`src/rtl/master_tx_ltssm.sv`:
```
// TX-side LTSSM sequencer: drives the ordered-set stream each substate needs and pulses txFinish.
// Optional EIEOS insertion for Gen3 training is compiled in with EIEOS_INSERT_EN.
module master_tx_ltssm #(
  parameter int MAXLANES   = 16,
  parameter int POLL_MIN   = 1024,
  parameter int POST_COUNT = 16,
  parameter int CNT_W      = 11
) (
  input  logic                clk,
  input  logic                reset,
  input  logic [4:0]          substate,
  input  logic [2:0]          trainToGen,
  input  logic                rxFinish,
  input  logic [7:0]          linkNumber,
  input  logic                osReady,
  output logic                osValid,
  output logic [2:0]          osType,
  output logic [7:0]          osLinkNum,
  output logic [MAXLANES-1:0] osLaneMask,
  output logic                txElectricalIdle,
  output logic                dataEnable,
  output logic                txFinish,
  output logic [CNT_W-1:0]    sentCount
);

  localparam logic [2:0] OS_NONE  = 3'd0;
  localparam logic [2:0] OS_TS1   = 3'd1;
  localparam logic [2:0] OS_TS2   = 3'd2;
  localparam logic [2:0] OS_IDLE  = 3'd3;
  localparam logic [2:0] OS_EIOS  = 3'd4;
  localparam logic [2:0] OS_EIEOS = 3'd5;

  localparam logic [4:0] SUB_L0       = 5'd10;
  localparam logic [4:0] SUB_RCVRLOCK = 5'd11;
  localparam logic [4:0] SUB_RECSPEED = 5'd13;

  localparam int PW = (POST_COUNT > 0) ? $clog2(POST_COUNT + 1) : 1;

  typedef enum logic [1:0] {S_IDLE, S_SEND, S_POST, S_DONE} state_e;

  function automatic logic [2:0] sub_type(input logic [4:0] s);
    case (s)
      5'd2, 5'd4, 5'd5, 5'd6, 5'd7, 5'd11,
      5'd14, 5'd15, 5'd16, 5'd17:   sub_type = OS_TS1;
      5'd3, 5'd8, 5'd12:            sub_type = OS_TS2;
      5'd9, 5'd18:                  sub_type = OS_IDLE;
      5'd13:                        sub_type = OS_EIOS;
      default:                      sub_type = OS_NONE;
    endcase
  endfunction

  function automatic logic [CNT_W-1:0] sub_min(input logic [4:0] s);
    sub_min = (s == 5'd2) ? CNT_W'(POLL_MIN) : CNT_W'(1);
  endfunction

  function automatic logic sub_post(input logic [4:0] s);
    sub_post = (POST_COUNT > 0) &&
               (s == 5'd3 || s == 5'd8 || s == 5'd12 || s == 5'd9 || s == 5'd18);
  endfunction

  function automatic logic sub_pad(input logic [4:0] s);
    sub_pad = (s == 5'd2 || s == 5'd3 || s == 5'd4);
  endfunction

  state_e              state_q, state_d;
  logic [4:0]          last_q, last_d, act_q, act_d;
  logic                rx_q, rx_d;
  logic [CNT_W-1:0]    cnt_q, cnt_d, cnt_inc;
  logic [PW-1:0]       post_q, post_d;
  logic                valid_q, valid_d;
  logic [2:0]          type_q, type_d;
  logic [7:0]          link_q, link_d;
  logic [MAXLANES-1:0] mask_q, mask_d;
  logic                ei_q, ei_d, de_q, de_d, fin_q, fin_d;
  logic                acc, cnt_acc, rx_nx;

`ifdef EIEOS_INSERT_EN
  logic       gen3;
  logic [4:0] ts_q, ts_d;
  assign gen3 = (trainToGen == 3'd3);
`else
  logic unused_gen;
  assign unused_gen = ^trainToGen;
`endif

  assign acc     = valid_q && osReady;
  // EIEOS acceptances never advance the substate's ordered-set count
  assign cnt_acc = acc && (type_q != OS_EIEOS);
  assign cnt_inc = (cnt_q == {CNT_W{1'b1}}) ? cnt_q : cnt_q + CNT_W'(1);
  assign rx_nx   = rx_q || rxFinish;

  always_comb begin
    state_d = state_q;
    last_d  = last_q;
    act_d   = act_q;
    rx_d    = rx_q;
    cnt_d   = cnt_q;
    post_d  = post_q;
    valid_d = valid_q;
    type_d  = type_q;
    link_d  = link_q;
    ei_d    = ei_q;
    de_d    = de_q;
    fin_d   = 1'b0;
`ifdef EIEOS_INSERT_EN
    ts_d    = ts_q;
`endif
    case (state_q)
      S_IDLE: begin
        valid_d = 1'b0;
        if (substate != last_q) begin
          state_d = S_SEND;
          act_d   = substate;
          cnt_d   = '0;
          rx_d    = 1'b0;
          post_d  = '0;
          type_d  = sub_type(substate);
          valid_d = (sub_type(substate) != OS_NONE);
          link_d  = sub_pad(substate) ? 8'hF7 : linkNumber;
          ei_d    = (sub_type(substate) == OS_NONE) && (substate != SUB_L0);
          de_d    = (substate == SUB_L0);
`ifdef EIEOS_INSERT_EN
          ts_d    = '0;
          if (gen3 && substate == SUB_RCVRLOCK) type_d = OS_EIEOS;
`endif
        end
      end
      S_SEND, S_POST: begin
        if (cnt_acc)  cnt_d = cnt_inc;
        if (rxFinish) rx_d  = 1'b1;
`ifdef EIEOS_INSERT_EN
        if (acc) begin
          if (type_q == OS_EIEOS) begin
            type_d = sub_type(act_q);
          end else if (gen3 && (type_q == OS_TS1 || type_q == OS_TS2)) begin
            if (ts_q == 5'd31) begin
              ts_d   = '0;
              type_d = OS_EIEOS;
            end else begin
              ts_d = ts_q + 5'd1;
            end
          end
        end
`endif
        if (substate != act_q) begin
          // abort: drop the substate silently, lastState untouched
          state_d = S_IDLE;
          valid_d = 1'b0;
          de_d    = 1'b0;
        end else if (state_q == S_POST) begin
          if (cnt_acc) begin
            post_d = post_q + PW'(1);
            if (post_q == PW'(POST_COUNT - 1)) begin
              state_d = S_DONE;
              valid_d = 1'b0;
              fin_d   = 1'b1;
            end
          end
        end else if (act_q == SUB_L0) begin
          state_d = S_SEND;
        end else if (sub_type(act_q) == OS_NONE) begin
          state_d = S_DONE;
          valid_d = 1'b0;
          fin_d   = 1'b1;
        end else if (act_q == SUB_RECSPEED) begin
          // one EIOS, then hold electrical idle until the RX side finishes
          if (cnt_d != '0) begin
            valid_d = 1'b0;
            ei_d    = 1'b1;
            if (rx_nx) begin
              state_d = S_DONE;
              fin_d   = 1'b1;
            end
          end
        end else if (cnt_d >= sub_min(act_q) && rx_nx) begin
          if (sub_post(act_q)) begin
            state_d = S_POST;
          end else begin
            state_d = S_DONE;
            valid_d = 1'b0;
            fin_d   = 1'b1;
          end
        end
      end
      S_DONE: begin
        state_d = S_IDLE;
        last_d  = act_q;
      end
      default: state_d = S_IDLE;
    endcase
    if (!valid_d) begin
      type_d = OS_NONE;
      link_d = 8'h00;
    end
    mask_d = {MAXLANES{valid_d}};
  end

  always_ff @(posedge clk or negedge reset) begin
    if (!reset) begin
      state_q <= S_IDLE;
      last_q  <= 5'h1F;
      act_q   <= 5'h1F;
      rx_q    <= 1'b0;
      cnt_q   <= '0;
      post_q  <= '0;
      valid_q <= 1'b0;
      type_q  <= OS_NONE;
      link_q  <= 8'h00;
      mask_q  <= '0;
      ei_q    <= 1'b1;
      de_q    <= 1'b0;
      fin_q   <= 1'b0;
`ifdef EIEOS_INSERT_EN
      ts_q    <= '0;
`endif
    end else begin
      state_q <= state_d;
      last_q  <= last_d;
      act_q   <= act_d;
      rx_q    <= rx_d;
      cnt_q   <= cnt_d;
      post_q  <= post_d;
      valid_q <= valid_d;
      type_q  <= type_d;
      link_q  <= link_d;
      mask_q  <= mask_d;
      ei_q    <= ei_d;
      de_q    <= de_d;
      fin_q   <= fin_d;
`ifdef EIEOS_INSERT_EN
      ts_q    <= ts_d;
`endif
    end
  end

  assign osValid          = valid_q;
  assign osType           = type_q;
  assign osLinkNum        = link_q;
  assign osLaneMask       = mask_q;
  assign txElectricalIdle = ei_q;
  assign dataEnable       = de_q;
  assign txFinish         = fin_q;
  assign sentCount        = cnt_q;

endmodule

```
`config.mk`:
```
export PLATFORM = asap7
export DESIGN_NAME = master_tx_ltssm
export DESIGN_NICKNAME = d
export VERILOG_FILES = /design/src/rtl/master_tx_ltssm.sv
export SDC_FILE = /design/constraint.sdc
export NUM_CORES = 1
export LEC_CHECK = 0
export BUFFER_PORTS_ARGS = -buffer_cell BUFx2_ASAP7_75t_R
export CORE_MARGIN = 1
export CORE_UTILIZATION = 30
export CORNER = TC
export CTS_CLUSTER_DIAMETER = 30
export DETAILED_ROUTE_END_ITERATION = 6
export PLACE_DENSITY = 0.61
export SETUP_SLACK_MARGIN = 15.0
export SYNTH_ARGS = -nofsm -noshare
export SYNTH_HDL_FRONTEND = slang
export SYNTH_SLANG_ARGS = --single-unit
```
`constraint.sdc`:
```
# times in ps, capacitances in fF
create_clock -name clk -period 613 [get_ports clk]
set_input_delay 122.6 -clock clk [delete_from_list [all_inputs] [get_ports clk]]
set_output_delay 122.6 -clock clk [all_outputs]
set_load 5 [all_outputs]
```
Yosys cells after proc, flatten, opt, wreduce, memory -nomap -nowiden
Memory sizes are Yosys's and may differ from the RTL's.
Index checks and enable logic that the tools add are counted.
{ "totals": {"reg_bits": 45, "mem_bits_ro": 384, "output_inout_bits": 42, "n_memories": 4} }
{ "classes": {"n_addsub": 2, "order_cmp": 1, "eq_ne": 39, "n_mux": 77, "n_reduce_logical": 26} }
{ "mem_list": {"columns": ["memory", "words", "width", "rd", "rd_ports_with_merged_regs", "wr", "line", "text"], "rows": [
  ["(name not given)", 32, 3, 1, 0, 0, "42", "case (s)"],
  ["(name not given)", 32, 3, 1, 0, 0, "42", null],
  ["(name not given)", 32, 3, 1, 0, 0, "42", null],
  ["(name not given)", 32, 3, 1, 0, 0, "42", null]
]} }
{ "op_table": {"columns": ["op", "count"], "rows": [
  ["$mux 11", 5],
  ["$eq 5x4->1 const B", 7],
  ["$mux 1", 35],
  ["$mux 3", 11],
  ["$mux 8", 4],
  ["$mux 2", 11],
  ["$ne 2x2->1 const B", 11],
  ["$pmux 11 s2", 1],
  ["$ne 7x7->1 const B", 3],
  ["$eq 5x2->1 const B", 4],
  ["$mux 5", 4],
  ["$add 11x1->11 const B", 1],
  ["$eq 11x11->1 const B", 1],
  ["$ge 11x11->1", 1],
  ["$reduce_bool 11->1", 1],
  ["$ne 5x5->1", 2],
  ["$pmux 5 s2", 1],
  ["$ne 4x4->1 const B", 2],
  ["$pmux 1 s2", 4],
  ["$reduce_and 8->1", 1],
  ["$logic_or 1x1->1", 7],
  ["$logic_not 3->1", 2],
  ["$pmux 2 s3", 1],
  ["$reduce_and 2->1", 3],
  ["16 further kinds", 22]
]} }

Longest topological paths before layout
Gate-level depths: netlist of run 1.
{ "logic_depth": {"ltp_word": 15, "mapped_depth": 10} }

Worst setup path before layout of run 1
No wires, ideal clock.
{ "synth_path": {"kind": "input port to flip-flop", "startpoint": "in substate[0]", "endpoint": "reg state_q[1]", "arrival_ps": 398.6, "required_ps": 585.4, "slack_ps": 186.8, "path_stages": 9, "n_path_buf": 1, "cell_sequence": "BUFx2 -> XOR2x2 -> AND5x1 -> AND2x2 -> AND3x1 -> AND2x2 -> AO221x1 -> AOI21x1 -> OAI21x1"} }
{ "synth_via": {"elab_chain_cells": 3, "word_cells_on_any_way": 11, "cone_classes": "eq/ne (8); mux (2); reduce/logical (1)"} }
{ "synth_rtl": {"columns": ["item", "line", "text"], "rows": [
  ["start, declared", "11", "input logic [4:0] substate,"],
  ["$ne 5x5->1 (on tied branches)", "145, 111", null],
  ["$ne 7x7->1 (no line) (tied with other cells)", null, null],
  ["$reduce_and 6->1 (no line) / $pmux 2 s3 (equally long branches)", null, null],
  ["end signal, assigned", "217", "state_q <= state_d;"],
  ["end, declared", "65", "state_e state_q, state_d;"]
]} }
Parallel ways exist; a longest one is shown, timed or not.
A chain may end at the register's enable or synchronous reset.

Final worst setup path of run 1
{ "layout_path": {"startpoint": "reg state_q[0]", "endpoint": "reg post_q[2]"} }
{ "layout_via": {"elab_chain_cells": 4, "word_cells_on_any_way": 11, "cone_classes": "eq/ne (6); mux (1); reduce/logical (4)"} }
{ "layout_rtl": {"columns": ["item", "line", "text"], "rows": [
  ["$eq 2x2->1 / $eq 2x1->1 (equally long branches)", "108, 150", null],
  ["$reduce_or 2->1", "108", "case (state_q)"],
  ["$ne 2x2->1 (no line) / $reduce_bool 2->1 (equally long branches)", null, null],
  ["$reduce_and 5->1 (no line)", null, null],
  ["end signal, assigned", "222", "post_q <= post_d;"],
  ["end, declared", "69", "logic [PW-1:0] post_q, post_d;"]
]} }
Parallel ways exist; a longest one is shown, timed or not.

==> metrics list, run 1 <==
* List of most frequent post-synthesis cells: 46 x INVx1, 44 x DFFASRHQNx1, 26 x AO21x1, 26 x BUFx2, 23 x AND2x2
* Clock tree from TritonCTS: built
- Of the post-synthesis cell area, the dominant cell type holds 0.353.
* Share of the yosys chip area belonging to registers: 0.353
- After clock tree synthesis, the repair step resized 0 gates.
* Global-route wire length before repair: 1.63 mm
* Type of element capturing the critical path: flop
- Fraction of layout cells with a size suffix above 1: 0.338
* Root buffer cell: BUFx4
* Crit path from: state_q[0]$_DFFE_PN0P_
- Average routed wire per standard cell: 1.90 µm
- The final hold violation count was 0.
* Switching Share: 0.460
* Worst r2r src: state_q[0]$_DFFE_PN0P_
- Net switching power: 179 µW
* Flops & latches, synth: 44
- For this run, design rule violations remaining after detail routing come to 0.
- GPL Wtd Cong: 0.548
- Total of warnings raised by yosys: 1
- Across every metal layer, demand over resource in global routing totals 0.0591.
- Number of sinks handled by clock tree synthesis: 44
- The clock reaches the later pin of the worst-skew pair after 59 ps.
- Of all cell types, the one taking the most synthesized area is DFFASRHQNx1.
* First-pass detailed-route iteration total: 4
- Pwr/cell area: 7120 nW/µm²
- 62 I/O pins were placed.
* CTS clk-pin slew, worst paths: 26 ps
- IR analysis of the VDD net gives a maximum drop of 1.60 mV.
* Number of I/O port buffers: 58
- In this run the post-CTS setup repair buffer count came out at 0.
- Cell with the most instances after synthesis: INVx1
- Summed over all cells, the static leakage comes to 40.9 nW.
- Mean number of vias per cell: about 6.7
- Cell internal power was estimated by the tool at approximately 210 µW.
- The worst register-to-register path has a depth of 8.
* Final WL: a little over 1 mm
- Achievable Freq: ~2200 MHz
- The number of max-slew violations in the final report was 0.
* RSZ-0062 raised after global routing: no
- A synthesized cell averages between 0.1 and 0.15 µm².
* Largest stage delay, worst path: approximately 110 ps
- The H-tree was split into 2 levels.
- Fraction of registers with async set or reset after synthesis: 1.00
- After the last flow step, the layout net total stands at 463.
- In this run the remaining antenna-violating nets after routing total 0.
- In this run the number of cells on the critical path is 8.
- Relative to the synthesized area, the layout overhead comes to 15.8%.
- Seq pwr share: 0.287
- Traced cell by cell, the critical path runs through NOR2x1, INVx1, OA21x2, NAND2x1, AO21x1, NOR2x1, AO21x1, OA211x2.
* Power share of the clock group: 0.159
* Die width: 14.5 µm
* Overflow left after global routing: 0
- TritonCTS created 5 clock buffers.
- Of all nets on the critical path, the largest fanout is 13.
- The total area inside the core boundary comes to 155 µm².
- Effective utilization at floorplan: 0.305
- The number of placed instances, taps included, is ~530.
- The number of antenna diodes in the final layout is 0.
- Bufs and invs on worst path: 1
- Kind of cell adding the most delay to the critical path: compound AO/OA/AOI/OAI gates
- Of the available clock period, the critical path in the final layout requires 0.738.
- Along the worst hold path, the cell count comes to 1.
* Routed vias: 3609
- In this run the tightest slew margin relative to its limit is 0.323.
* Slowest cell on crit path: DFFASRHQNx1
- After synthesis the cells add up to 47.2 µm².
- Entering global routing, the biggest net connects 45 pins.
- Setup violations remaining at the end of the flow were counted as 0.
- Sort of element at the start of the critical path: flop
* Critical hold path startpoint: last_q[4]$_DFFE_PN1P_
- The share of total power dissipated in combinational logic is 0.554.
* Arrival time of the worst setup path: just under 500 ps
* Most frequently used flop master after synthesis: DFFASRHQNx1
* Clock period minus final worst setup slack: 453 ps
- Count of standard-cell rows: 46
- After the first detailed-routing iteration, the DRC count stood at 106.
- Across the run, the number of max-cap violations was 0.
* Critical path start-end classification: reg -> reg
- Counting along the longest clock path gives a buffer depth of 2.
- On the final layout, the worst clock skew is 3.91 ps.
* Number of distinct standard cells referenced by the synthesized netlist: 40
- Post-Layout Cell Count: 536
* HP Class: reg -> reg
- OpenSTA, run right after detailed placement, puts the worst setup slack at 120 ps.
* Vias in the first global route: 3354
* Required time at the worst-slack endpoint: approximately 650 ps
- Transition time at the pin with the least slew margin: 217 ps
* Worst-case setup margin in the final layout: 160 ps
* Run status: finished clean
* Final HPWL from detailed placement: 770 µm
- Ranked by total cell area, the synthesized netlist is headed by DFFASRHQNx1 35%, AO21x1 4.8%, AND2x2 4.3%, INVx1 4.3%, OA211x2 4.2%.
- Die footprint: 212 µm²
- After routing, the total negative slack on setup checks comes to 0 ps.
- After technology mapping, the gate count stands at ~370.
- Number of buffers added to fix hold violations after cts: 0
- Overall die height: 14.5 µm
[area by class of cell]
cell class,count,area (µm²)
Sequential cell,44,16.7
Multi-Input combinational cell,237,25.6
Tap cell,92,2.68
Clock buffer,8,1.09
Tie cell,44,1.92
Timing Repair Buffer,59,4.32
Inverter,52,2.36
Fill cell,767,100
[routing by layer]
layer  global-route usage  vias up  wire length (µm)
M7                      0        -                 0
M6                      0        0                 0
M5                 0.0151        0                29
M4                 0.0163       48                64
M3                  0.122      191               520
M2                  0.133     2006               403
M1                      -     1364                 -
[sequential cells by signal, indices dropped and copies added (netlist names)]
signal and flops:
osType 3, rx_q 1, osLinkNum 8, act_q 5, osLaneMask 1, last_q 5, dataEnable 1, txFinish 1
sentCount 11, state_q 2, post_q 5, txElectricalIdle 1
[kinds of logic (layout without fill, tap and decap cells)]
logic type / Yosys count / in the layout / share of synthesized area
other: 1 / 44 / 0.000926
flip-flops: 44 / 44 / 0.353
XOR/XNOR: 14 / 14 / 0.0482
buffers and inverters: 84 / 119 / 0.103
AND/OR/NAND/NOR: 121 / 121 / 0.244
AO/OA/AOI/OAI: 102 / 102 / 0.251
[metrics by stage]
| step | instance area (µm²) | utilization | hold WS [ps] | total power, mW |
|---|---|---|---|---|
| global route | 54.7 | 0.353 | 61.9 | 0.406 |
| detailed placement | 53.6 | 0.346 | 61.6 | 0.330 |
| global placement | 53.6 | 0.346 | 60.7 | 0.328 |
| finish | 54.7 | 0.353 | 60.1 | 0.389 |
| floorplan | 49.1 | - | 59.3 | 0.304 |
| CTS | 54.7 | 0.353 | 60.6 | 0.392 |
[worst reg2reg max path, stage delays in order, from the launching register on]
cell         delay [ps]
DFFASRHQNx1         111
NOR2x1               52
INVx1                47
OA21x2               57
NAND2x1              58
AO21x1               41
NOR2x1               21
AO21x1               23
OA211x2              26
[power by group through the flow]
stage,Clock (mW),Combinational [mW],Sequential [mW]
2_1_floorplan,0,0.202,0.103
3_3_place_gp,0,0.214,0.114
3_5_place_dp,0,0.216,0.114
4_1_cts,0.0632,0.217,0.112
5_1_grt,0.0653,0.226,0.114
6_report,0.0619,0.216,0.112
[layout by cell type (no fill, tap or decap), drive strengths merged, types with 2 or more instances in the layout]
| cell type | n |
|---|---|
| DFFASRHQN | 44 |
| AO22 | 4 |
| AND4 | 6 |
| AO221 | 2 |
| OR3 | 12 |
| OAI22 | 3 |
| INV | 52 |
| AND3 | 15 |
| OA22 | 2 |
| BUF | 67 |
| NAND2 | 21 |
| AO32 | 6 |
| XNOR2 | 8 |
| OA211 | 17 |
| OR5 | 4 |
| AND2 | 23 |
| AND5 | 6 |
| AOI21 | 12 |
| TIEHI | 44 |
| OR2 | 5 |
| XOR2 | 6 |
| NOR2 | 16 |
| OA21 | 11 |
| OAI21 | 12 |
| OR4 | 12 |
| AOI22 | 2 |
| AO31 | 2 |
| AO21 | 26 |
[worst paths after layout]
kind,endpoint,slack (ps)
setup / recovery,post_q[2]$_DFFE_PN0P_,160
hold / removal,last_q[4]$_DFFE_PN1P_,60
setup reg to reg,post_q[2]$_DFFE_PN0P_,160
hold reg to reg,last_q[4]$_DFFE_PN1P_,60
max in group asynchronous,last_q[3]$_DFFE_PN1P_,414
min in group asynchronous,sentCount[3]$_DFFE_PN0P_,99
Note: power is estimated with default switching activity, not from simulation.
==> inputs of run 2 (changes only) <==
clock period = 450 ps   (was 613 ps; I/O delays follow)
==> run 2 against run 1 <==
Worst setup slack got worse by 120 ps. Maximum frequency rose by 10%. Clock power rose by 36%. First-iteration DRC count fell by 37%. Critical path type unchanged.
==> metrics list, run 2 (same netlist as run 1, synthesis figures left out) <==
- Run status: finished clean
* Arrival time of the worst setup path: 451 ps (-42 ps)
- The final hold violation count came to 0 (unchanged).
- The worst slew margin relative to its limit was 0.411 (+0.0873).
- Final HPWL from detailed placement: 781 µm (+1.4%)
- Number of nets at the end of the flow: 472 (+1.9%)
- Antenna-violating nets left: 0 (unchanged)
* Root buffer cell: BUFx4
* Static Leakage: 42.3 nW (+3.6%)
* Achievable Freq: 2440 MHz (+10%)
* Critical hold path startpoint: rxFinish
* Crit path from: sentCount[1]$_DFFE_PN0P_
- CTS H-Tree Depth: 2 (unchanged)
- Type of element capturing the critical path: flop
* CORE AREA: 155 µm² (unchanged)
- The total number of clock tree sinks is 44 (unchanged).
- Average routed wire per standard cell: 1.87 µm (-1.3%)
- Critical path start-end classification: reg -> reg
- TritonCTS buffer count: 5 (unchanged)
- Gr usage total: 0.0596 (+0.000502)
- The height of the die came to 14.5 µm (unchanged).
- The filler cell count was 751 (-2.1%).
- The total wire length was 1.02 mm (+0.39%).
* Setup violators final: 0 (unchanged)
- Post-route clock period utilization: 0.911 (+0.173)
- The required time of the critical path was 491 ps (-163 ps).
- The count of TritonRoute iterations in the first routing pass came to 3 (-1).
- STA classifies the critical path startpoint as a flop.
- The initial core utilization is 0.305 (unchanged).
* Skew final: 4.41 ps (+0.497 ps)
- Overflow left after global routing: 0 (unchanged)
- The core utilization of the finished layout came to 0.358 (+0.00508).
- Mean number of vias per cell: 6.72 (-0.21%)
* Largest net degree at the start of global routing: 37 (-18%)
* Worst-case setup margin in the final layout: 39.9 ps (-121 ps)
- Clk buf depth: 2 (unchanged)
- Number of I/O port buffers: 58 (unchanged)
- GPL Wtd Cong: 0.574 (+4.7%)
- Commonest non-fill, non-tap cell in the layout: BUFx2
- The pin slew with the least headroom to its limit is 189 ps (-27.9 ps).
- CP max FO: 12 (-1)
- The number of placement rows is 46 (unchanged).
* Worst r2r src: sentCount[1]$_DFFE_PN0P_
* Post CTS Setup Buffer Count: 0 (unchanged)
- The number of DRC violations after detailed-routing iteration 0 is 67 (-37%).
* Max Cap Violations: 0 (unchanged)
- CTS clk-pin slew, worst paths: 26 ps (about the same)
- Residual DRC count: 0 (unchanged)
- Insertion delay to the later sink of the worst-skew pair: 58 ps (about the same)
* Fraction of layout cells with a size suffix above 1: 0.351 (+0.0132)
* IR Drop Worst-Case VDD: 2.54 mV (+59%)
- The power density over the cells is 9710 nW/µm² (+36%).
* Global-route wire length before repair: 1.66 mm (+2.1%)
* Clock tree from TritonCTS: built
- The path class of the tightest hold or removal check is in -> reg.
* Place WS: 38.6 ps (-81.0 ps)
- Routed vias: 3662 (+1.5%)
- Area grow syn2layout: 17.5%
* Number of placed I/O pins: 62 (unchanged)
- Number of buffers added to fix hold violations after cts: 0 (unchanged)
- Total negative setup slack: 0 ps (unchanged)
- RSZ-0062 raised after global routing: no
* Count of pins over their slew limit: 0 (unchanged)
- Quantity of gates resized following cts: 0 (unchanged)
* Post-route cell area: 55.5 µm² (+1.4%)
- Placement-stage cell area: 54.4 µm² (+1.5%)
* Clock period minus final worst setup slack: 410 ps (-42.5 ps)
- The count of inserted antenna diode cells is 0 (unchanged).
- Largest register FFs: 11 (unchanged)
- Die width: 14.5 µm (unchanged)
- In the layout the commonest cells are 58 x BUFx2, 46 x INVx1, 44 x DFFASRHQNx1, 44 x TIEHIx1, 26 x AO21x1.
- Design Power: 539 µW (+38%)
- The area enclosed by the die boundary is 212 µm² (unchanged).
* Vias in the first global route: 3373 (+0.57%)
-- run 2: changes by cell type in the layout (fill, tap and decap cells not counted) --
cell   delta
BUFx3     +9
-- run 2: routing by layer --
layer	routed length, µm	global-route usage	up-vias
M1	-	-	1383
M2	399	0.139	2013
M3	501	0.116	216
M4	77	0.0154	50
M5	41	0.0196	0
M6	0	0	0
M7	0	0	-
-- run 2: layout make-up --
class / count / area [µm²] / share of cell area
tap: 92 / 2.68 / 0.0484
clock buffer: 8 / 1.09 / 0.0197
inverter: 52 / 2.36 / 0.0426
sequential: 44 / 16.7 / 0.301
multi-input combinational: 237 / 25.6 / 0.462
tie: 44 / 1.92 / 0.0347
timing repair buffer: 68 / 5.10 / 0.0920
-- run 2: worst paths after layout --
path	slack, ps	end	cells after the start
min	54	rx_q$_DFFE_PN0P_	2
max	40	osType[2]$_DFFE_PN0P_	8
min in group asynchronous	58	sentCount[2]$_DFFE_PN0P_	1
max reg2reg	40	osType[2]$_DFFE_PN0P_	8
min reg2reg	60	last_q[4]$_DFFE_PN1P_	1
max in group asynchronous	301	act_q[2]$_DFFE_PN1P_	1
-- run 2: power by group --
group	total [mW]	internal, mW	switching (mW)
clock network	0.0843	0.0461	0.0382
logic	0.304	0.132	0.172
registers	0.150	0.116	0.0343
total	0.539	0.294	0.245
-- run 2: per-stage QoR --
step           std cells  hold slack (ps)
3_5_place_dp         537             61.5
4_1_cts              545             54.5
3_3_place_gp         537             60.8
5_1_grt              545             53.8
2_1_floorplan        409             59.3
6_report             545             54.2
-- run 2: worst max-delay path: stages (launching register included) --
cell and delay (ps):
DFFASRHQNx1 80, OR4x2 65, INVx2 15, AND5x1 48, XNOR2x1 30, AND5x2 50
OA211x2 30, OA22x2 38, OA211x2 34
==> inputs of run 3 (changes only) <==
clock period = 490 ps   (was 450 ps; I/O delays follow)
==> run 3 against run 2 <==
Global-route usage rose by 0.097 points. Sequential power fell by 10%. Sequential share of layout area rose by 0.38 points. Combinational power fell by 7.6%. Worst hold slack improved by 0.16 ps. Flip-flop and latch count did not move. Cell count fell by 0.92%. Register-to-register slack improved by 29 ps. Clock skew fell by 0.21 ps. Via count rose by 0.19%.
==> metrics list, run 3 (same netlist as run 1, synthesis figures left out) <==
- The run finished with clean final reports.
- The worst slew margin relative to its limit was 0.532 (+0.121).
* Effective utilization at floorplan: 0.305 (unchanged)
* Number of nets at the end of the flow: 467 (-1.1%)
* Switching Share: 0.470 (+0.0154)
- Insertion delay to the later sink of the worst-skew pair: 59 ps (about the same)
* Critical path start-end classification: reg -> reg
- Internal Dissipation: 254 µW (-14%)
* Residual DRC count: 0 (unchanged)
* Largest stage delay, worst path: 84 ps (+5 ps)
* HP Class: in -> async
* Global-route wire length before repair: 1.66 mm (about the same)
- The post-route M2 wirelength came to 411 µm (+3.0%).
- The worst voltage drop across the vdd grid was 1.69 mV (-34%).
- CORE AREA: 155 µm² (unchanged)
- The largest net degree at the start of global routing is 27 (-27%).
- Combinational share of power: 0.586 (+0.021)
* Skew final: 4.20 ps (-0.210 ps)
* CTS clk-pin slew, worst paths: 26 ps (about the same)
- Bufs and invs on worst path: 1 (unchanged)
- Pwr/cell area: 8750 nW/µm² (-9.9%)
- The total global routing overflow was 0 (unchanged).
- The worst setup path is captured at a flop.
- Antenna-violating nets left: 0 (unchanged)
- CTS H-Tree Depth: 2 (unchanged)
* Net switching power: 225 µW (-8.0%)
* Diodes inserted: 0 (unchanged)
- The largest driver fanout on the critical path was 12 (unchanged).
* Count of standard-cell rows: 46 (unchanged)
- The I/O pin total is 62 (unchanged).
* Count of pins over their slew limit: 0 (unchanged)
- Achievable Freq: 2380 MHz (-2.6%)
- The total wire length was 1.04 mm (+2.2%).
- The sequential group share of total power is 0.281 (+0.002).
- Clock period minus final worst setup slack: 421 ps (+10.8 ps)
- The count of hold-fix buffers inserted at cts is 0 (unchanged).
- Die width: 14.5 µm (unchanged)
- The post-route fraction of the period consumed by the critical path is 0.859 (-0.0523).
* Required time at the worst-slack endpoint: 531 ps (+39 ps)
* Average routed wire per standard cell: 1.93 µm (+3.1%)
* Post CTS Setup Buffer Count: 0 (unchanged)
* Gr usage total: 0.0605 (+0.000967)
* Most frequent CP cell: OA211x2
- Number of sinks handled by clock tree synthesis: 44 (unchanged)
* Power share of the clock group: 0.133 (-0.024)
* Sort of element at the start of the critical path: flop
- The post-cts gate resize count was 0 (unchanged).
- Final HPWL from detailed placement: 766 µm (-1.9%)
- Die footprint: 212 µm² (unchanged)
* Final core utilization: 0.354 (-0.00452)
- The critical path data arrival time came to 462 ps (+10 ps).
* Routed length on M3: 506 µm (+1.0%)
- Fraction of layout cells with a size suffix above 1: 0.344 (-0.00724)
- Detailed router's first-iteration violation count: 121 (+81%)
- The per-cell via count in the routed design came to 6.79 (+1.1%).
* Overall die height: 14.5 µm (unchanged)
* Vias in the first global route: 3343 (-0.89%)
- Clock tree from TritonCTS: built
- Transition time at the pin with the least slew margin: 150 ps (-38.8 ps)
- The total instance count after detailed placement was 532 (-0.93%).
- Static Leakage: 40.9 nW (-3.4%)
* Slowest cell on crit path: DFFASRHQNx1
- The maximum buffer depth of the clock tree was 2 (unchanged).
* Max Cap Violations: 0 (unchanged)
- In the layout the commonest cells are 60 x BUFx2, 46 x INVx1, 44 x DFFASRHQNx1, 44 x TIEHIx1, 26 x AO21x1.
- Setup repair after global routing left no endpoint under its margin.
- Leaving out fill and tap cells, the most frequent cell in the layout is BUFx2.
- TritonCTS buffer count: 5 (unchanged)
- First-pass detailed-route iteration total: 4 (+1)
- The total power is 479 µW (-11%).
* Number of fill cells in the layout: 769 (+2.4%)
- The port buffer count came to 58 (unchanged).
* Setup violators final: 0 (unchanged)
- Routed vias: 3669 (+0.19%)
- Kind of cell adding the most delay to the critical path: simple AND/OR/NAND/NOR gates
* Length of routed M4 wiring: 81 µm (+5.2%)
- The area growth from synthesis to layout is 16.0%.
- Post-Layout Cell Count: 540 (-0.92%)
* GPL Wtd Cong: 0.573 (-0.16%)
* Total negative setup slack: 0 ps (unchanged)
- Largest register FFs: 11 (unchanged)
* Root buffer cell: BUFx4
- Final Hold Violating Endpoints: 0 (unchanged)
- List of cells traversed by the critical path: OR4x2, INVx2, AND5x1, XNOR2x1, AND5x2, OA211x2, OA22x2, OA211x2
## run 3: cell count changes in the layout (fill, tap and decap cells not counted)
cell / before / now
BUFx10: 2 / 0
BUFx2: 58 / 60
BUFx3: 10 / 5
## run 3: final timing paths
check | from | depth (start not counted) | slack [ps] | to
setup reg to reg | sentCount[0]$_DFFE_PN0P_ | 8 | 69 | osType[0]$_DFFE_PN0P_
hold / removal | reset | 1 | 54 | sentCount[2]$_DFFE_PN0P_
min in group clk | last_q[4]$_DFFE_PN1P_ | 1 | 61 | last_q[4]$_DFFE_PN1P_
hold reg to reg | last_q[4]$_DFFE_PN1P_ | 1 | 61 | last_q[4]$_DFFE_PN1P_
max in group asynchronous | reset | 2 | 340 | state_q[1]$_DFFE_PN0P_
setup / recovery | sentCount[0]$_DFFE_PN0P_ | 8 | 69 | osType[0]$_DFFE_PN0P_
## run 3: worst reg2reg max path, stage delays in order, from the launching register on
cell         delay, ps
DFFASRHQNx1         84
OR4x2               66
INVx2               16
AND5x1              49
XNOR2x1             31
AND5x2              51
OA211x2             31
OA22x2              39
OA211x2             36
## run 3: stage by stage
stage | cell area, µm² | hold slack [ps] | setup slack, ps
2_1_floorplan | 49.1 | 59.3 | 88.4
3_3_place_gp | 53.9 | 61.0 | 58.0
3_5_place_dp | 53.9 | 62.6 | 53.3
4_1_cts | 54.8 | 56.6 | 75.0
5_1_grt | 54.8 | 56.6 | 63.7
6_report | 54.8 | 54.4 | 69.1
## run 3: routing by layer
layer / share of wire / up-vias / track usage
M5: 0.041 / 0 / 0.0202
M4: 0.078 / 54 / 0.0154
M7: 0 / - / 0
M1: - / 1372 / -
M6: 0 / 0 / 0
M2: 0.39 / 2020 / 0.142
M3: 0.49 / 223 / 0.117
## run 3: power by group through the flow
stage / logic [mW] / registers, mW / clock network, mW
2_1_floorplan: 0.252 / 0.128 / 0
3_5_place_dp: 0.280 / 0.137 / 0
4_1_cts: 0.281 / 0.135 / 0.0652
5_1_grt: 0.294 / 0.137 / 0.0688
6_report: 0.281 / 0.135 / 0.0636
3_3_place_gp: 0.278 / 0.137 / 0
## run 3: area by class of cell
class / instances / area (µm²) / area share
Clock buffer: 8 / 0.831 / 0.0152
Timing Repair Buffer: 63 / 4.67 / 0.0852
Tap cell: 92 / 2.68 / 0.0490
Sequential cell: 44 / 16.7 / 0.304
Multi-Input combinational cell: 237 / 25.6 / 0.468
Inverter: 52 / 2.36 / 0.0431
Tie cell: 44 / 1.92 / 0.0351
